[src/rtl/gen2_cmd_rx_if.sv]
// Bit-decoder to command-receiver bus: decoded bit stream in, classified command out.
interface gen2_cmd_rx_if;
  logic       frame_start;
  logic       bit_valid;
  logic       bit_in;
  logic       busy;
  logic       query_valid;
  logic       crc_err;
  logic       qrep_valid;
  logic       qadj_valid;
  logic       unknown_cmd;
  logic       dr;
  logic       trext;
  logic       target;
  logic [1:0] m;
  logic [1:0] sel;
  logic [1:0] session;
  logic [3:0] q;
  logic [2:0] updn;
  logic [4:0] crc;

  modport master (
    output frame_start, bit_valid, bit_in,
    input  busy, query_valid, crc_err, qrep_valid, qadj_valid, unknown_cmd,
    input  dr, trext, target, m, sel, session, q, updn, crc
  );

  modport slave (
    input  frame_start, bit_valid, bit_in,
    output busy, query_valid, crc_err, qrep_valid, qadj_valid, unknown_cmd,
    output dr, trext, target, m, sel, session, q, updn, crc
  );
endinterface

[src/rtl/gen2_cmd_rx.sv]
// Tag-side bit-serial receiver for Query / QueryRep / QueryAdjust with in-line CRC5.
module gen2_cmd_rx #(
  parameter logic [4:0] CRC_PRESET  = 5'b01001,
  parameter logic [4:0] CRC_RESIDUE = 5'b00000
) (
  input  logic         clk,
  input  logic         reset_n,
  gen2_cmd_rx_if.slave bus
);

  localparam int unsigned CNT_W    = 5;
  localparam int unsigned SHADOW_W = 13;
  localparam logic [CNT_W-1:0] CNT_OP2      = 5'd1;
  localparam logic [CNT_W-1:0] CNT_OP4      = 5'd3;
  localparam logic [CNT_W-1:0] CNT_QREP     = 5'd3;
  localparam logic [CNT_W-1:0] CNT_QADJ     = 5'd8;
  localparam logic [CNT_W-1:0] CNT_QDATA    = 5'd17;
  localparam logic [CNT_W-1:0] CNT_QUERY    = 5'd21;

  // One CRC5 shift, polynomial x^5+x^3+1
  function automatic logic [4:0] crc5_step(input logic [4:0] c, input logic b);
    logic f;
    f = b ^ c[4];
    return {c[3], c[2] ^ f, c[1], c[0], f};
  endfunction

  // The opcode is only known to be Query after 4 bits, so its CRC contribution is applied at once
  localparam logic [4:0] CRC_AFTER_OP =
    crc5_step(crc5_step(crc5_step(crc5_step(CRC_PRESET, 1'b1), 1'b0), 1'b0), 1'b0);

  typedef enum logic [2:0] {S_IDLE, S_CMD, S_QUERY, S_QREP, S_QADJ, S_DONE} state_e;

  state_e              state_q, state_d;
  logic [CNT_W-1:0]    cnt_q, cnt_d;
  logic [4:0]          crc_q, crc_d;
  logic [SHADOW_W-1:0] shadow_q, shadow_d;
  logic [SHADOW_W-1:0] shift_c;
  logic busy_q, busy_d;
  logic query_valid_q, query_valid_d;
  logic crc_err_q, crc_err_d;
  logic qrep_valid_q, qrep_valid_d;
  logic qadj_valid_q, qadj_valid_d;
  logic unknown_cmd_q, unknown_cmd_d;
  logic dr_q, dr_d, trext_q, trext_d, target_q, target_d;
  logic [1:0] m_q, m_d, sel_q, sel_d, session_q, session_d;
  logic [3:0] q_q, q_d;
  logic [2:0] updn_q, updn_d;

  assign shift_c = {shadow_q[SHADOW_W-2:0], bus.bit_in};

  // Next-state, field capture and result pulses
  always_comb begin
    state_d       = state_q;
    cnt_d         = cnt_q;
    crc_d         = crc_q;
    shadow_d      = shadow_q;
    query_valid_d = 1'b0;
    crc_err_d     = 1'b0;
    qrep_valid_d  = 1'b0;
    qadj_valid_d  = 1'b0;
    unknown_cmd_d = 1'b0;
    dr_d          = dr_q;
    trext_d       = trext_q;
    target_d      = target_q;
    m_d           = m_q;
    sel_d         = sel_q;
    session_d     = session_q;
    q_d           = q_q;
    updn_d        = updn_q;

    if (bus.frame_start) begin
      state_d = S_CMD;
      cnt_d   = '0;
      crc_d   = CRC_PRESET;
    end else if (bus.bit_valid) begin
      case (state_q)
        S_CMD: begin
          cnt_d    = cnt_q + 5'd1;
          shadow_d = shift_c;
          if (cnt_q == CNT_OP2) begin
            if (shift_c[1:0] == 2'b00) begin
              state_d = S_QREP;
            end else if (shift_c[1:0] != 2'b10) begin
              unknown_cmd_d = 1'b1;
              state_d       = S_DONE;
            end
          end else if (cnt_q == CNT_OP4) begin
            case (shift_c[1:0])
              2'b00: begin
                state_d = S_QUERY;
                crc_d   = CRC_AFTER_OP;
              end
              2'b01: state_d = S_QADJ;
              default: begin
                unknown_cmd_d = 1'b1;
                state_d       = S_DONE;
              end
            endcase
          end
        end
        S_QUERY: begin
          cnt_d = cnt_q + 5'd1;
          crc_d = crc5_step(crc_q, bus.bit_in);
          if (cnt_q < CNT_QDATA) begin
            shadow_d = shift_c;
          end
          if (cnt_q == CNT_QUERY) begin
            state_d = S_DONE;
            if (crc_d == CRC_RESIDUE) begin
              query_valid_d = 1'b1;
              dr_d          = shadow_q[12];
              m_d           = shadow_q[11:10];
              trext_d       = shadow_q[9];
              sel_d         = shadow_q[8:7];
              session_d     = shadow_q[6:5];
              target_d      = shadow_q[4];
              q_d           = shadow_q[3:0];
            end else begin
              crc_err_d = 1'b1;
            end
          end
        end
        S_QREP: begin
          cnt_d    = cnt_q + 5'd1;
          shadow_d = shift_c;
          if (cnt_q == CNT_QREP) begin
            qrep_valid_d = 1'b1;
            session_d    = shift_c[1:0];
            state_d      = S_DONE;
          end
        end
        S_QADJ: begin
          cnt_d    = cnt_q + 5'd1;
          shadow_d = shift_c;
          if (cnt_q == CNT_QADJ) begin
            qadj_valid_d = 1'b1;
            session_d    = shift_c[4:3];
            updn_d       = shift_c[2:0];
            state_d      = S_DONE;
          end
        end
        default: ;
      endcase
    end

    busy_d = (state_d == S_CMD) || (state_d == S_QUERY) ||
             (state_d == S_QREP) || (state_d == S_QADJ);
  end

  // State and output registers with synchronous reset
  always_ff @(posedge clk) begin
    if (!reset_n) begin
      state_q       <= S_IDLE;
      cnt_q         <= '0;
      crc_q         <= CRC_PRESET;
      shadow_q      <= '0;
      busy_q        <= 1'b0;
      query_valid_q <= 1'b0;
      crc_err_q     <= 1'b0;
      qrep_valid_q  <= 1'b0;
      qadj_valid_q  <= 1'b0;
      unknown_cmd_q <= 1'b0;
      dr_q          <= 1'b0;
      trext_q       <= 1'b0;
      target_q      <= 1'b0;
      m_q           <= '0;
      sel_q         <= '0;
      session_q     <= '0;
      q_q           <= '0;
      updn_q        <= '0;
    end else begin
      state_q       <= state_d;
      cnt_q         <= cnt_d;
      crc_q         <= crc_d;
      shadow_q      <= shadow_d;
      busy_q        <= busy_d;
      query_valid_q <= query_valid_d;
      crc_err_q     <= crc_err_d;
      qrep_valid_q  <= qrep_valid_d;
      qadj_valid_q  <= qadj_valid_d;
      unknown_cmd_q <= unknown_cmd_d;
      dr_q          <= dr_d;
      trext_q       <= trext_d;
      target_q      <= target_d;
      m_q           <= m_d;
      sel_q         <= sel_d;
      session_q     <= session_d;
      q_q           <= q_d;
      updn_q        <= updn_d;
    end
  end

  assign bus.busy        = busy_q;
  assign bus.query_valid = query_valid_q;
  assign bus.crc_err     = crc_err_q;
  assign bus.qrep_valid  = qrep_valid_q;
  assign bus.qadj_valid  = qadj_valid_q;
  assign bus.unknown_cmd = unknown_cmd_q;
  assign bus.dr          = dr_q;
  assign bus.trext       = trext_q;
  assign bus.target      = target_q;
  assign bus.m           = m_q;
  assign bus.sel         = sel_q;
  assign bus.session     = session_q;
  assign bus.q           = q_q;
  assign bus.updn        = updn_q;
  assign bus.crc         = crc_q;

endmodule

[src/flat_wrapper.sv]
// flat-port wrapper written by rule: the top's interface ports become plain ports
module gen2_cmd_rx_flat 
#(
  parameter logic [4:0] CRC_PRESET  = 5'b01001,
  parameter logic [4:0] CRC_RESIDUE = 5'b00000
)
  (clk, reset_n, bus_frame_start, bus_bit_valid, bus_bit_in, bus_busy, bus_query_valid, bus_crc_err, bus_qrep_valid, bus_qadj_valid, bus_unknown_cmd, bus_dr, bus_trext, bus_target, bus_m, bus_sel, bus_session, bus_q, bus_updn, bus_crc);
  gen2_cmd_rx_if bus_i ();
  input  logic clk;
  input  logic reset_n;
  input wire logic [$bits(bus_i.frame_start)-1:0] bus_frame_start;
  input wire logic [$bits(bus_i.bit_valid)-1:0] bus_bit_valid;
  input wire logic [$bits(bus_i.bit_in)-1:0] bus_bit_in;
  output wire logic [$bits(bus_i.busy)-1:0] bus_busy;
  output wire logic [$bits(bus_i.query_valid)-1:0] bus_query_valid;
  output wire logic [$bits(bus_i.crc_err)-1:0] bus_crc_err;
  output wire logic [$bits(bus_i.qrep_valid)-1:0] bus_qrep_valid;
  output wire logic [$bits(bus_i.qadj_valid)-1:0] bus_qadj_valid;
  output wire logic [$bits(bus_i.unknown_cmd)-1:0] bus_unknown_cmd;
  output wire logic [$bits(bus_i.dr)-1:0] bus_dr;
  output wire logic [$bits(bus_i.trext)-1:0] bus_trext;
  output wire logic [$bits(bus_i.target)-1:0] bus_target;
  output wire logic [$bits(bus_i.m)-1:0] bus_m;
  output wire logic [$bits(bus_i.sel)-1:0] bus_sel;
  output wire logic [$bits(bus_i.session)-1:0] bus_session;
  output wire logic [$bits(bus_i.q)-1:0] bus_q;
  output wire logic [$bits(bus_i.updn)-1:0] bus_updn;
  output wire logic [$bits(bus_i.crc)-1:0] bus_crc;
  assign bus_i.frame_start = bus_frame_start;
  assign bus_i.bit_valid = bus_bit_valid;
  assign bus_i.bit_in = bus_bit_in;
  assign bus_busy = bus_i.busy;
  assign bus_query_valid = bus_i.query_valid;
  assign bus_crc_err = bus_i.crc_err;
  assign bus_qrep_valid = bus_i.qrep_valid;
  assign bus_qadj_valid = bus_i.qadj_valid;
  assign bus_unknown_cmd = bus_i.unknown_cmd;
  assign bus_dr = bus_i.dr;
  assign bus_trext = bus_i.trext;
  assign bus_target = bus_i.target;
  assign bus_m = bus_i.m;
  assign bus_sel = bus_i.sel;
  assign bus_session = bus_i.session;
  assign bus_q = bus_i.q;
  assign bus_updn = bus_i.updn;
  assign bus_crc = bus_i.crc;
  gen2_cmd_rx #(.CRC_PRESET(CRC_PRESET), .CRC_RESIDUE(CRC_RESIDUE)) u_core (.clk(clk), .reset_n(reset_n), .bus(bus_i));
endmodule
[config.mk]
export PLATFORM = asap7
export DESIGN_NAME = gen2_cmd_rx_flat
export DESIGN_NICKNAME = d
export VERILOG_FILES = /design/src/rtl/gen2_cmd_rx_if.sv /design/src/rtl/gen2_cmd_rx.sv /design/src/flat_wrapper.sv
export SDC_FILE = /design/constraint.sdc
export NUM_CORES = 1
export LEC_CHECK = 0
export ABC_AREA = 0
export BUFFER_PORTS_ARGS = -buffer_cell BUFx4_ASAP7_75t_R
export CELL_PAD_IN_SITES_DETAIL_PLACEMENT = 0
export CELL_PAD_IN_SITES_GLOBAL_PLACEMENT = 1
export CORE_UTILIZATION = 40
export CORNER = TC
export DETAILED_ROUTE_END_ITERATION = 12
export GPL_ROUTABILITY_DRIVEN = 0
export PLACE_DENSITY = 0.77
export SLEW_MARGIN = 20
export SYNTH_ARGS = -nofsm -noshare
export SYNTH_HDL_FRONTEND = slang
export SYNTH_SLANG_ARGS = --single-unit
export TNS_END_PERCENT = 10
[constraint.sdc]
# times in ps, capacitances in fF
create_clock -name clk -period 560 [get_ports clk]
set_input_delay 56 -clock clk [delete_from_list [all_inputs] [get_ports clk]]
set_output_delay 56 -clock clk [all_outputs]
set_load 0.5 [all_outputs]
## Word-level counts from Yosys, hierarchy flattened

Cells that the tools add are included.

- Bits in registers: 48
- Output and inout bits: 27

- $add $sub $neg: 1
- Order comparisons: 1
- Equal/unequal tests: 22
- Mux-type cells: 31
- Bitwise operators: 10
- Reductions and logical operators: 22

Operators with widths:

| cell | count |
|---|---|
| $mux 3 | 9 |
| $pmux 13 s2 | 1 |
| $reduce_or 4->1 | 4 |
| $mux 5 | 3 |
| $ne 2x1->1 const B | 7 |
| $mux 13 | 1 |
| $eq 3x2->1 const B | 4 |
| $pmux 3 s4 | 1 |
| $pmux 5 s2 | 1 |
| $reduce_and 5->1 | 2 |
| $mux 1 | 9 |
| $mux 2 | 4 |
| $not 1->1 | 8 |
| $reduce_and 4->1 | 2 |
| $reduce_and 7->1 | 1 |
| $eq 3x1->1 const B | 2 |
| $eq 3x3->1 const B | 2 |
| $pmux 2 s3 | 1 |
| $pmux 3 s2 | 1 |
| $add 5x1->5 const B | 1 |
| $eq 5x1->1 const B | 1 |
| $eq 5x2->1 const B | 1 |
| $eq 5x4->1 const B | 1 |
| $eq 5x5->1 const B | 1 |
| 13 further kinds | 19 |

## Longest topological paths before layout

Gate-level depths: netlist of run 1.

- Word-level depth: 11
- Depth in mapped cells: 9
- Gate-level depth less buffers: 7

## Worst setup path after synthesis of run 1

No wires, ideal clock.

- Path kind: register to register
- Start point: register u_core.cnt_q[3]
- End point: register u_core.busy_q, in the netlist u_core.bus.busy
- Library setup time: 14.6 ps
- Data arrival time: 288.7 ps
- Required time: 545.4 ps
- Slack: 256.7 ps
- Stages on the path, launching flop included: 8
- Buffers on the path: 0
- Period minus slack after synthesis: 303.3 ps
- Path through: DFFHQNx1 INVx1 OR4x1 OR5x1 AO31x2 OA211x2 XOR2x2 AND2x4

- Longest elaborated chain between the ends: 10

Ends and longest elaborated chain:

| item | RTL line | RTL |
|---|---|---|
| from (decl) | gen2_cmd_rx.sv:34 | `logic [CNT_W-1:0] cnt_q, cnt_d;` |
| from (signal assigned) | gen2_cmd_rx.sv:173 | `cnt_q <= cnt_d;` |
| $eq 5x2->1 | gen2_cmd_rx.sv:87, gen2_cmd_rx.sv:126 |  |
| $mux 3 | gen2_cmd_rx.sv:87 | `end else if (cnt_q == CNT_OP4) begin` |
| $mux 3 | gen2_cmd_rx.sv:80 | `if (cnt_q == CNT_OP2) begin` |
| $pmux 3 s4 * | gen2_cmd_rx.sv:76 | `case (state_q)` |
| $mux 3 * | gen2_cmd_rx.sv:75 | `end else if (bus.bit_valid) begin` |
| $mux 3 * | gen2_cmd_rx.sv:71 | `if (bus.frame_start) begin` |
| $eq 3x1->1 or $eq 3x2->1 (tied branches) | gen2_cmd_rx.sv:146 | `busy_d = (state_d == S_CMD) \|\| (state_d == S_QUERY) \|\|` |
| $logic_or 1x1->1 (2 in series) | gen2_cmd_rx.sv:146 |  |
| $logic_or 1x1->1 * | gen2_cmd_rx.sv:147 | `(state_d == S_QREP) \|\| (state_d == S_QADJ);` |
| to (signal assigned) | gen2_cmd_rx.sv:176 | `busy_q <= busy_d;` |
| to (decl) | gen2_cmd_rx.sv:38 | `logic busy_q, busy_d;` |

Mark *: on every way between the ends. The rest lies on a longest branch, timed or not.
A chain may end at the register's enable or synchronous reset.

## Worst setup path after layout of run 1

- Start point: register u_core.state_q[0]
- End point: register u_core.shadow_q[9]

- Longest elaborated chain between the ends: 4

Ends and longest elaborated chain:

| item | RTL line | RTL |
|---|---|---|
| from (decl) | gen2_cmd_rx.sv:33 | `state_e state_q, state_d;` |
| from (signal assigned) | gen2_cmd_rx.sv:172 | `state_q <= state_d;` |
| $eq 3x1->1 (tied with other cells) | gen2_cmd_rx.sv:76 |  |
| $reduce_or 3->1 (no source line) | - |  |
| $reduce_bool 2->1 (no source line) | - |  |
| $reduce_and 4->1 (no source line) | - |  |
| to (signal assigned) | gen2_cmd_rx.sv:175 | `shadow_q <= shadow_d;` |
| to (decl) | gen2_cmd_rx.sv:36 | `logic [SHADOW_W-1:0] shadow_q, shadow_d;` |

Several ways; a longest one is shown, not always the timed one.

==> results.json, run 1 <==
{
  "outcome": "complete, no violations",
  "worst_pin_slew_ps": 204.5,
  "cts_hold_buf": 0,
  "rr_worst_depth": 5,
  "tns_ps": 0,
  "post_drt_wl_per_cell_um": 1.560,
  "finalPower_w": 0.0002073,
  "finalSetupViolations": 0,
  "worst_hold_slack_ps": 29.00,
  "power_density_mw_per_mm2": 5308,
  "groute.usage.overall": 0.05619,
  "syn_inst": 271,
  "vias_per_cell": 6.368,
  "hold_path_end": "u_core.bus.query_valid$_SDFF_PP0_",
  "ios": 32,
  "min_path_type": "input port to flip-flop",
  "root_buffer": "BUFx2",
  "drt_first_pass_iters": 2,
  "max_stage_delay_ps": 108,
  "seq_area_frac_synth": 0.4110,
  "start_util": 0.4164,
  "hold-path-cell-count": 2,
  "drv_slew": 0,
  "syn-cell-area_um2": 34.06,
  "min_from": "bus_bit_valid",
  "synth_nets": 276,
  "area_growth_pct": 14.68,
  "cts_tree": "built",
  "vias": 2299,
  "timing.rr.start": "u_core.state_q[0]$_SDFF_PN0_",
  "nNetsFinal": 299,
  "clk_pin_slew_ps": 45,
  "cts.sinks": 48,
  "synth_seq_cells": 48,
  "worstPathArrival_ps": 416,
  "fp.dieH_um": 11.23,
  "mostFrequentLayoutCells": "INVx1, DFFHQNx1, NAND2x1",
  "route.detailed.drc": 0,
  "core_area_um2": 81.79,
  "synth_cell_types": 32,
  "postCtsSetupRepairBufs": 0,
  "crit_type": "flip-flop to flip-flop",
  "timing.slew.headroom": 0.3610,
  "fmax_ghz": 2.687,
  "worstPathCellList": "NAND2x2 -> XNOR2x1 -> AND2x2 -> AND3x1 -> OA211x2",
  "yosysWarnings": 1,
  "clk_path_buf_depth": 2,
  "first_global_vias": 2022,
  "reg2reg_slack_ps": 188,
  "critPathLaunchType": "flip-flop",
  "routed_wl_um": 563,
  "cts_resized": 0,
  "post-route-period-util": 0.6645,
  "min_period_ps": 372.1,
  "port_buffers": 31,
  "antenna_cells": 0,
  "die_w_um": 11.23,
  "peakVddDrop_v": 0.001544,
  "postRouteAntennaNets": 0,
  "drive_above_1_share": 0.3288,
  "grt_setup_unrepaired": "no",
  "worst_ep_required_time_ps": 604,
  "first_iter_violations": 51,
  "clkLatencyLatePin_ps": 58,
  "path_max_fanout": 26,
  "dieArea_um2": 126.0,
  "grt_overflow_total": 0,
  "slowest_stage": "AND3x1",
  "numCtsBuffers": 5,
  "skew_ps": 5.897,
  "setup_ws_ps": 187.9,
  "rows": 33,
  "avgSynthCellArea_um2": 0.1257,
  "cts_htree_levels": 2,
  "place_ws_ps": 194.6,
  "grt_max_degree": 35,
  "r2r_end": "u_core.shadow_q[9]$_SDFFE_PN0P_",
  "power_leakage_nw": 38.29,
  "hpwl_um": 417.8,
  "grt_pass1_wl_um": 916,
  "drv_cap": 0,
  "crit_path_end_kind": "flip-flop",
  "layout_commonest_cell": "INVx1",
  "hold_viol_final": 0
}
[through the flow]
| stage | area [um^2] | utilization | std cells |
|---|---|---|---|
| 2_1_floorplan | 34.06 | - | 271 |
| 3_3_place_gp | 37.70 | 0.4610 | 353 |
| 3_5_place_dp | 37.70 | 0.4610 | 353 |
| 4_1_cts | 39.06 | 0.4775 | 361 |
| 5_1_grt | 39.06 | 0.4775 | 361 |
| 6_report | 39.06 | 0.4775 | 361 |
[area by class of cell]
type	instances	area, um^2
flip-flops and latches	48	14.00
repair buffers	31	3.164
clock buffers	8	1.356
fillers	436	42.73
well taps	66	1.925
multi-input cells	153	16.17
inverters	55	2.449
[critical path: cells and delay by family (launching register included)]
family / cells / cell delay (ps)
AO/OA/AOI/OAI: 1 / 55
AND/OR/NAND/NOR: 3 / 170
XOR/XNOR: 1 / 32
flip-flops: 1 / 96
[kinds of logic after synthesis]
family / Yosys count / share of synthesized area
AOI/OAI and AO/OA: 54 / 0.1875
DFF: 48 / 0.4110
xor gates and xnor gates: 6 / 0.02868
and+or+nand+nor: 93 / 0.2586
buffers and inverters: 70 / 0.1143
[cells in the mapped netlist]
cell,number,area [um^2]
AND2x2,8,0.6998
AND2x4,1,0.1458
AND3x1,10,0.8748
AND4x1,8,0.8165
AND5x1,3,0.3499
AO21x1,6,0.5249
AO221x1,6,0.8748
AO22x1,1,0.1312
AO31x2,1,0.2333
AO32x1,1,0.1166
AOI21x1,1,0.1166
BUFx2,7,0.5103
BUFx3,3,0.2624
BUFx4f,2,0.2333
BUFx6f,3,0.4374
DFFHQNx1,48,14.00
INVx1,52,2.274
INVx2,3,0.1750
NAND2x1,35,3.062
NAND2x2,2,0.2916
NOR2x1,7,0.6124
NOR3x1,1,0.1604
OA211x2,33,3.849
OA21x2,3,0.3062
OAI21x1,2,0.2333
OR2x2,2,0.1750
OR3x1,5,0.4374
OR4x1,7,0.7144
OR5x1,4,0.4666
XNOR2x1,1,0.1750
XNOR2x2,3,0.4811
XOR2x2,2,0.3208
[routing by layer]
metal / routed length [um] / vias up / global-route usage
M3: 259 / 107 / 0.1040
M6: 0 / 0 / 0
M4: 44 / 25 / 0.01904
M2: 239 / 1210 / 0.1336
M1: - / 957 / -
M5: 19 / 0 / 0.01843
M7: 0 / - / 0
[sequential cells by signal, indices dropped and copies added (netlist names), 2 cells and up]
signal	count
u_core.bus.crc	5
u_core.bus.m	2
u_core.bus.q	4
u_core.bus.sel	2
u_core.bus.session	2
u_core.bus.updn	3
u_core.cnt_q	5
u_core.shadow_q	13
u_core.state_q	3
[where the power goes]
group	leakage [nW]	switching [W]	internal (W)
Combinational	25.8	0.00000997	0.00000878
Sequential	10.6	0.00000289	0.000104
Clock	1.91	0.0000339	0.0000477
[how the worst max path moves through the flow]
stage	depth (start not counted)	endpoint	from
6_report	5	u_core.shadow_q[9]$_SDFFE_PN0P_	u_core.state_q[0]$_SDFF_PN0_
5_1_grt	5	u_core.shadow_q[8]$_SDFFE_PN0P_	u_core.state_q[0]$_SDFF_PN0_
4_1_cts	5	u_core.shadow_q[2]$_SDFFE_PN0P_	u_core.state_q[0]$_SDFF_PN0_
3_5_place_dp	5	u_core.shadow_q[9]$_SDFFE_PN0P_	u_core.state_q[0]$_SDFF_PN0_
3_3_place_gp	5	u_core.shadow_q[12]$_SDFFE_PN0P_	u_core.state_q[0]$_SDFF_PN0_
2_1_floorplan	7	u_core.bus.busy$_SDFF_PN0_	u_core.cnt_q[3]$_SDFFE_PP0P_
(Power assumes the default switching activity.)
==> run 2, diff against run 1 <==
==> constraint.sdc (replaced) <==
# times in ps, capacitances in fF
create_clock -name clk -period 380 [get_ports clk]
set_input_delay 38 -clock clk [delete_from_list [all_inputs] [get_ports clk]]
set_output_delay 38 -clock clk [all_outputs]
set_load 0.5 [all_outputs]
==> results.json, run 2 (synthesis results as in run 1) <==
{
  "routed_wl_um": 579,
  "ios": 32,
  "r2r_end": "u_core.bus.busy$_SDFF_PN0_",
  "top_register": "u_core.shadow_q",
  "route.detailed.drc": 0,
  "post_drt_wl_per_cell_um": 1.586,
  "crit_path_end_kind": "flip-flop",
  "post_layout_nonfiller_instances": 365,
  "grt_max_degree": 35,
  "core_area_um2": 81.79,
  "start_util": 0.4164,
  "fmax_ghz": 2.931,
  "timing.rr.start": "u_core.state_q[0]$_SDFF_PN0_",
  "drv_slew": 0,
  "drt_first_pass_iters": 4,
  "min_from": "bus_bit_valid",
  "clk_path_buf_depth": 2,
  "postRouteAntennaNets": 0,
  "largest_reg_flops": 13,
  "grt_pass1_wl_um": 961,
  "finalSetupViolations": 0,
  "skew_ps": 6.503,
  "p_switching_w": 0.00006967,
  "nFillCells": 431,
  "outcome": "complete, no violations",
  "rows": 33,
  "tns_ps": 0,
  "placed_cells": 357,
  "hold_path_end": "u_core.bus.crc_err$_SDFF_PP0_",
  "nNetsFinal": 303,
  "antenna_cells": 0,
  "final_util": 0.4733,
  "first_global_vias": 2145,
  "fp.dieH_um": 11.23,
  "pwr-share-comb": 0.110,
  "drive_above_1_share": 0.3378,
  "cts_resized": 0,
  "hold-path-cell-count": 2,
  "switching_share": 0.2708,
  "m4WireLength_um": 43,
  "port_buffers": 31,
  "peakVddDrop_v": 0.001742,
  "min_period_ps": 341.2,
  "critPathLaunchType": "flip-flop",
  "layout_commonest_cell": "INVx1",
  "die_w_um": 11.23,
  "vias_per_cell": 6.490,
  "reg2reg_slack_ps": 39,
  "highest_layer": "M5",
  "grt_setup_unrepaired": "no",
  "path_max_fanout": 11,
  "cts_hold_buf": 0,
  "dieArea_um2": 126.0,
  "cts.sinks": 48,
  "hold_viol_final": 0,
  "numCtsBuffers": 5,
  "root_buffer": "BUFx2",
  "crit_type": "flip-flop to flip-flop",
  "min_path_type": "input port to flip-flop",
  "timing.slew.headroom": 0.6944,
  "m3_length_um": 263,
  "worstPathArrival_ps": 388,
  "pwr-share-clk": 0.278,
  "vias": 2369,
  "drv_cap": 0,
  "area_growth_pct": 13.66,
  "power.internal_w": 0.0001876,
  "worst_ep_required_time_ps": 427,
  "post-route-period-util": 0.8980,
  "cts_htree_levels": 2,
  "clkLatencyLatePin_ps": 59,
  "p_seq_frac": 0.612,
  "drt-m2-wl_um": 251,
  "power_leakage_nw": 37.83,
  "clk_pin_slew_ps": 46,
  "power_density_mw_per_mm2": 6646,
  "groute.usage.overall": 0.05776,
  "rr_worst_depth": 7,
  "postCtsSetupRepairBufs": 0,
  "first_iter_violations": 150,
  "grt_overflow_total": 0,
  "hpwl_um": 421.5,
  "cts_tree": "built",
  "worst_hold_slack_ps": 10.23,
  "worst_pin_slew_ps": 97.79,
  "mostFrequentLayoutCells": "INVx1, DFFHQNx1, NAND2x1"
}
==> run 2: cell count changes in the layout (fill, tap and decap cells not counted), sizes merged <==
cell  change
BUF       +2
INV       +2
==> run 2: metrics by stage <==
| step | power (W) | cell area, um^2 | setup slack [ps] |
|---|---|---|---|
| floorplan | 0.0001887 | 34.06 | 76.69 |
| global placement | 0.0001927 | 38.05 | 52.97 |
| detailed placement | 0.0001927 | 38.05 | 48.73 |
| CTS | 0.0002584 | 38.71 | 39.96 |
| global route | 0.0002639 | 38.71 | 31.27 |
| finish | 0.0002573 | 38.71 | 38.77 |
==> run 2: layer usage <==
| metal | GRT usage | vias up |
|---|---|---|
| M7 | 0 | - |
| M6 | 0 | 0 |
| M5 | 0.01977 | 0 |
| M4 | 0.01775 | 26 |
| M3 | 0.1060 | 121 |
| M2 | 0.1395 | 1257 |
| M1 | - | 965 |
==> run 2: worst max-delay path, cell delays in order (launching register included) <==
cell and delay, ps:
DFFHQNx1 100, NAND2x2 22, XNOR2x1 34, OA211x2 46, OA211x2 41, OA211x2 33
XOR2x2 34, AND2x4 18
==> run 2: worst max path at each step <==
stage | from | to | slack [ps] | depth (start not counted)
after floorplan | u_core.cnt_q[3]$_SDFFE_PP0P_ | u_core.bus.busy$_SDFF_PN0_ | 77 | 7
after global placement | u_core.state_q[0]$_SDFF_PN0_ | u_core.bus.busy$_SDFF_PN0_ | 53 | 7
after detailed placement | u_core.state_q[0]$_SDFF_PN0_ | u_core.bus.busy$_SDFF_PN0_ | 49 | 7
after CTS | u_core.state_q[0]$_SDFF_PN0_ | u_core.bus.busy$_SDFF_PN0_ | 40 | 7
after global routing | u_core.state_q[0]$_SDFF_PN0_ | u_core.bus.busy$_SDFF_PN0_ | 31 | 7
final | u_core.state_q[0]$_SDFF_PN0_ | u_core.bus.busy$_SDFF_PN0_ | 39 | 7
==> run 2: area by class of cell <==
cell class                 count  area [um^2]  area share
multi-input combinational    153        16.17      0.4177
sequential                    48        14.00      0.3616
timing repair buffer          35        3.514     0.09077
inverter                      55        2.449     0.06328
tap                           66        1.925     0.04972
clock buffer                   6       0.4811     0.01243
clock inverter                 2       0.1750    0.004520
==> run 2: power by group through the flow <==
stage	Clock (W)	Combinational [W]	Sequential [W]
after global routing	0.0000763	0.0000298	0.000158
after global placement	0	0.0000283	0.000164
after floorplan	0	0.0000258	0.000163
after CTS	0.0000726	0.0000284	0.000157
after detailed placement	0	0.0000283	0.000164
final	0.0000714	0.0000284	0.000157
==> run 3, diff against run 2 <==
--- a/config.mk
+++ b/config.mk
@@ -5,7 +5,7 @@
 export SDC_FILE = /design/constraint.sdc
 export NUM_CORES = 1
 export LEC_CHECK = 0
-export ABC_AREA = 0
+export ABC_AREA = 1
 export BUFFER_PORTS_ARGS = -buffer_cell BUFx4_ASAP7_75t_R
 export CELL_PAD_IN_SITES_DETAIL_PLACEMENT = 0
 export CELL_PAD_IN_SITES_GLOBAL_PLACEMENT = 1
@@ -13,7 +13,7 @@
 export CORNER = TC
 export DETAILED_ROUTE_END_ITERATION = 12
 export GPL_ROUTABILITY_DRIVEN = 0
-export PLACE_DENSITY = 0.77
+export PLACE_DENSITY = 0.76
 export SLEW_MARGIN = 20
 export SYNTH_ARGS = -nofsm -noshare
 export SYNTH_HDL_FRONTEND = slang
==> constraint.sdc (replaced) <==
# times in ps, capacitances in fF
create_clock -name clk -period 320 [get_ports clk]
set_input_delay 32 -clock clk [delete_from_list [all_inputs] [get_ports clk]]
set_output_delay 32 -clock clk [all_outputs]
set_load 0.5 [all_outputs]
==> results.json, run 3 <==
{
  "outcome": "complete, no violations",
  "crit_path_end_kind": "flip-flop",
  "nFillCells": 505,
  "m4WireLength_um": 52,
  "vias_per_cell": 5.756,
  "worst_ep_required_time_ps": 381,
  "multiInputGateArea_um2": 20.92,
  "synth_top_cell_by_area": "DFFHQNx1",
  "top_register": "u_core.shadow_q",
  "crit_top_cell": "OAI21x1",
  "drv_slew": 0,
  "mostFrequentLayoutCells": "INVx1, DFFHQNx1, NOR2x1",
  "largest_reg_flops": 13,
  "fmax_ghz": 3.308,
  "hpwl_um": 540.9,
  "syn-cell-area_um2": 39.51,
  "clk_pin_slew_ps": 45,
  "timing.rr.start": "u_core.state_q[1]$_SDFF_PN0_",
  "min_path_type": "input port to flip-flop",
  "cts_tree": "built",
  "post-route-period-util": 0.9448,
  "worstPathCellList": "INVx3 -> NAND2x2 -> OAI21x1 -> OAI21x1 -> INVx4 -> NAND3x2 -> BUFx3 -> AO21x1 -> AOI21x1",
  "peakVddDrop_v": 0.002037,
  "routed_wl_um": 667,
  "rows": 36,
  "finalSetupViolations": 0,
  "area_growth_pct": 15.31,
  "numCtsBuffers": 5,
  "clkLatencyLatePin_ps": 59,
  "antenna_cells": 0,
  "start_util": 0.4114,
  "hold_viol_final": 0,
  "grt_setup_unrepaired": "no",
  "ys_async_sr_fraction": 0,
  "synth_most_common_cell": "INVx1",
  "path_delay_family": "compound AO/OA/AOI/OAI gates",
  "regArea_um2": 14.01,
  "worstPathArrival_ps": 363,
  "vias": 2573,
  "min_period_ps": 302.3,
  "timing.slew.headroom": 0.7704,
  "worstSetupStartpoint": "u_core.state_q[1]$_SDFF_PN0_",
  "synth_nets": 339,
  "grt_overflow_total": 0,
  "dieArea_um2": 142.5,
  "synth_top_cells_by_count": "INVx1, DFFHQNx1, NOR2x1, AO21x1, AOI21x1",
  "path_max_fanout": 13,
  "drt_first_pass_iters": 2,
  "cts_htree_levels": 2,
  "synth.top_cell.area_share": 0.3542,
  "worst_pin_slew_ps": 73.46,
  "drive_above_1_share": 0.2427,
  "crit_type": "flip-flop to flip-flop",
  "clk_path_buf_depth": 2,
  "syn_inst": 334,
  "slowest_stage": "DFFHQNx1",
  "postRouteAntennaNets": 0,
  "min_from": "bus_frame_start",
  "synthTopCellsByArea": "DFFHQNx1, NOR2x1, AO21x1",
  "worst_hold_slack_ps": 7.087,
  "die_w_um": 11.94,
  "skew_ps": 6.773,
  "port_buffers": 31,
  "groute.usage.overall": 0.06168,
  "tns_ps": 0,
  "first_iter_violations": 32,
  "drv_cap": 0,
  "power_leakage_nw": 43.96,
  "m3_length_um": 287,
  "root_buffer": "BUFx2",
  "power_density_mw_per_mm2": 6916,
  "grt_max_degree": 20,
  "drt-m2-wl_um": 308,
  "post_drt_wl_per_cell_um": 1.492,
  "avgSynthCellArea_um2": 0.1183,
  "cts.sinks": 48,
  "core_area_um2": 96.05,
  "synth_seq_cells": 48,
  "synth_cell_types": 29,
  "layout_commonest_cell": "INVx1",
  "fp.dieH_um": 11.94,
  "yosysWarnings": 1,
  "grt_pass1_wl_um": 1129,
  "postCtsSetupRepairBufs": 0,
  "route.detailed.drc": 0,
  "seq_area_frac_synth": 0.3542,
  "critPathBufInv": 3,
  "ios": 32,
  "critPathLaunchType": "flip-flop",
  "nNetsFinal": 379,
  "finalPower_w": 0.0003151,
  "first_global_vias": 2445,
  "ys.flop_type": "DFFHQNx1",
  "max_stage_delay_ps": 89
}
-- run 3: stage by stage --
stage	cells	instance area (um^2)	setup WS [ps]	util
2_1_floorplan	334	39.51	17.05	-
4_1_cts	446	45.48	10.51	0.4734
3_5_place_dp	438	44.64	16.88	0.4648
5_1_grt	447	45.56	3.127	0.4743
6_report	447	45.56	17.66	0.4743
3_3_place_gp	438	44.64	16.95	0.4648
-- run 3: cells by family after synthesis --
group / Yosys count / synth area share
simple gates: 121 / 0.2982
flops: 48 / 0.3542
xor+xnor: 1 / 0.004059
buf+inv: 81 / 0.1162
compound gates: 83 / 0.2273
-- run 3: where the power goes --
| part | total (W) | internal [W] | switching, W |
|---|---|---|---|
| registers | 0.000186 | 0.000182 | 0.00000473 |
| logic | 0.0000442 | 0.0000162 | 0.0000279 |
| clock network | 0.0000845 | 0.0000213 | 0.0000631 |
-- run 3: cell type report --
| cell class | count | area share |
|---|---|---|
| multi-input combinational | 205 | 0.4592 |
| clock buffer | 5 | 0.008000 |
| tap | 72 | 0.04608 |
| timing repair buffer | 48 | 0.1018 |
| clock inverter | 3 | 0.01024 |
| sequential | 48 | 0.3075 |
| inverter | 66 | 0.06720 |
-- run 3: what timing repair did --
item	CTS	global route
hold buffers	0	1
endpoints found under the setup margin	0	2
gates resized for setup	0	1
hold endpoints to repair	0	1
-- run 3: path summary, 6_finish.rpt --
| kind | slack [ps] | cells after the start | end |
|---|---|---|---|
| worst max-delay path | 18 | 9 | u_core.shadow_q[3]$_SDFFE_PN0P_ |
| worst max register to register | 18 | 9 | u_core.shadow_q[3]$_SDFFE_PN0P_ |
| worst min-delay path | 7 | 4 | u_core.state_q[1]$_SDFF_PN0_ |
| worst min register to register | 50 | 1 | u_core.shadow_q[11]$_SDFFE_PN0P_ |
-- run 3: worst reg2reg max path: cells and delay by family, from the launching register on --
kind	cells	stage delay, ps
simple gates	2	45
flops	1	89
buf+inv	3	74
compound gates	4	97
-- run 3: metal layers --
| metal | GRT usage | share of wire | vias up |
|---|---|---|---|
| M1 | - | - | 1133 |
| M5 | 0.01906 | 0.027 | 0 |
| M6 | 0 | 0 | 0 |
| M4 | 0.01783 | 0.078 | 20 |
| M2 | 0.1600 | 0.46 | 1331 |
| M7 | 0 | 0 | - |
| M3 | 0.1071 | 0.43 | 89 |
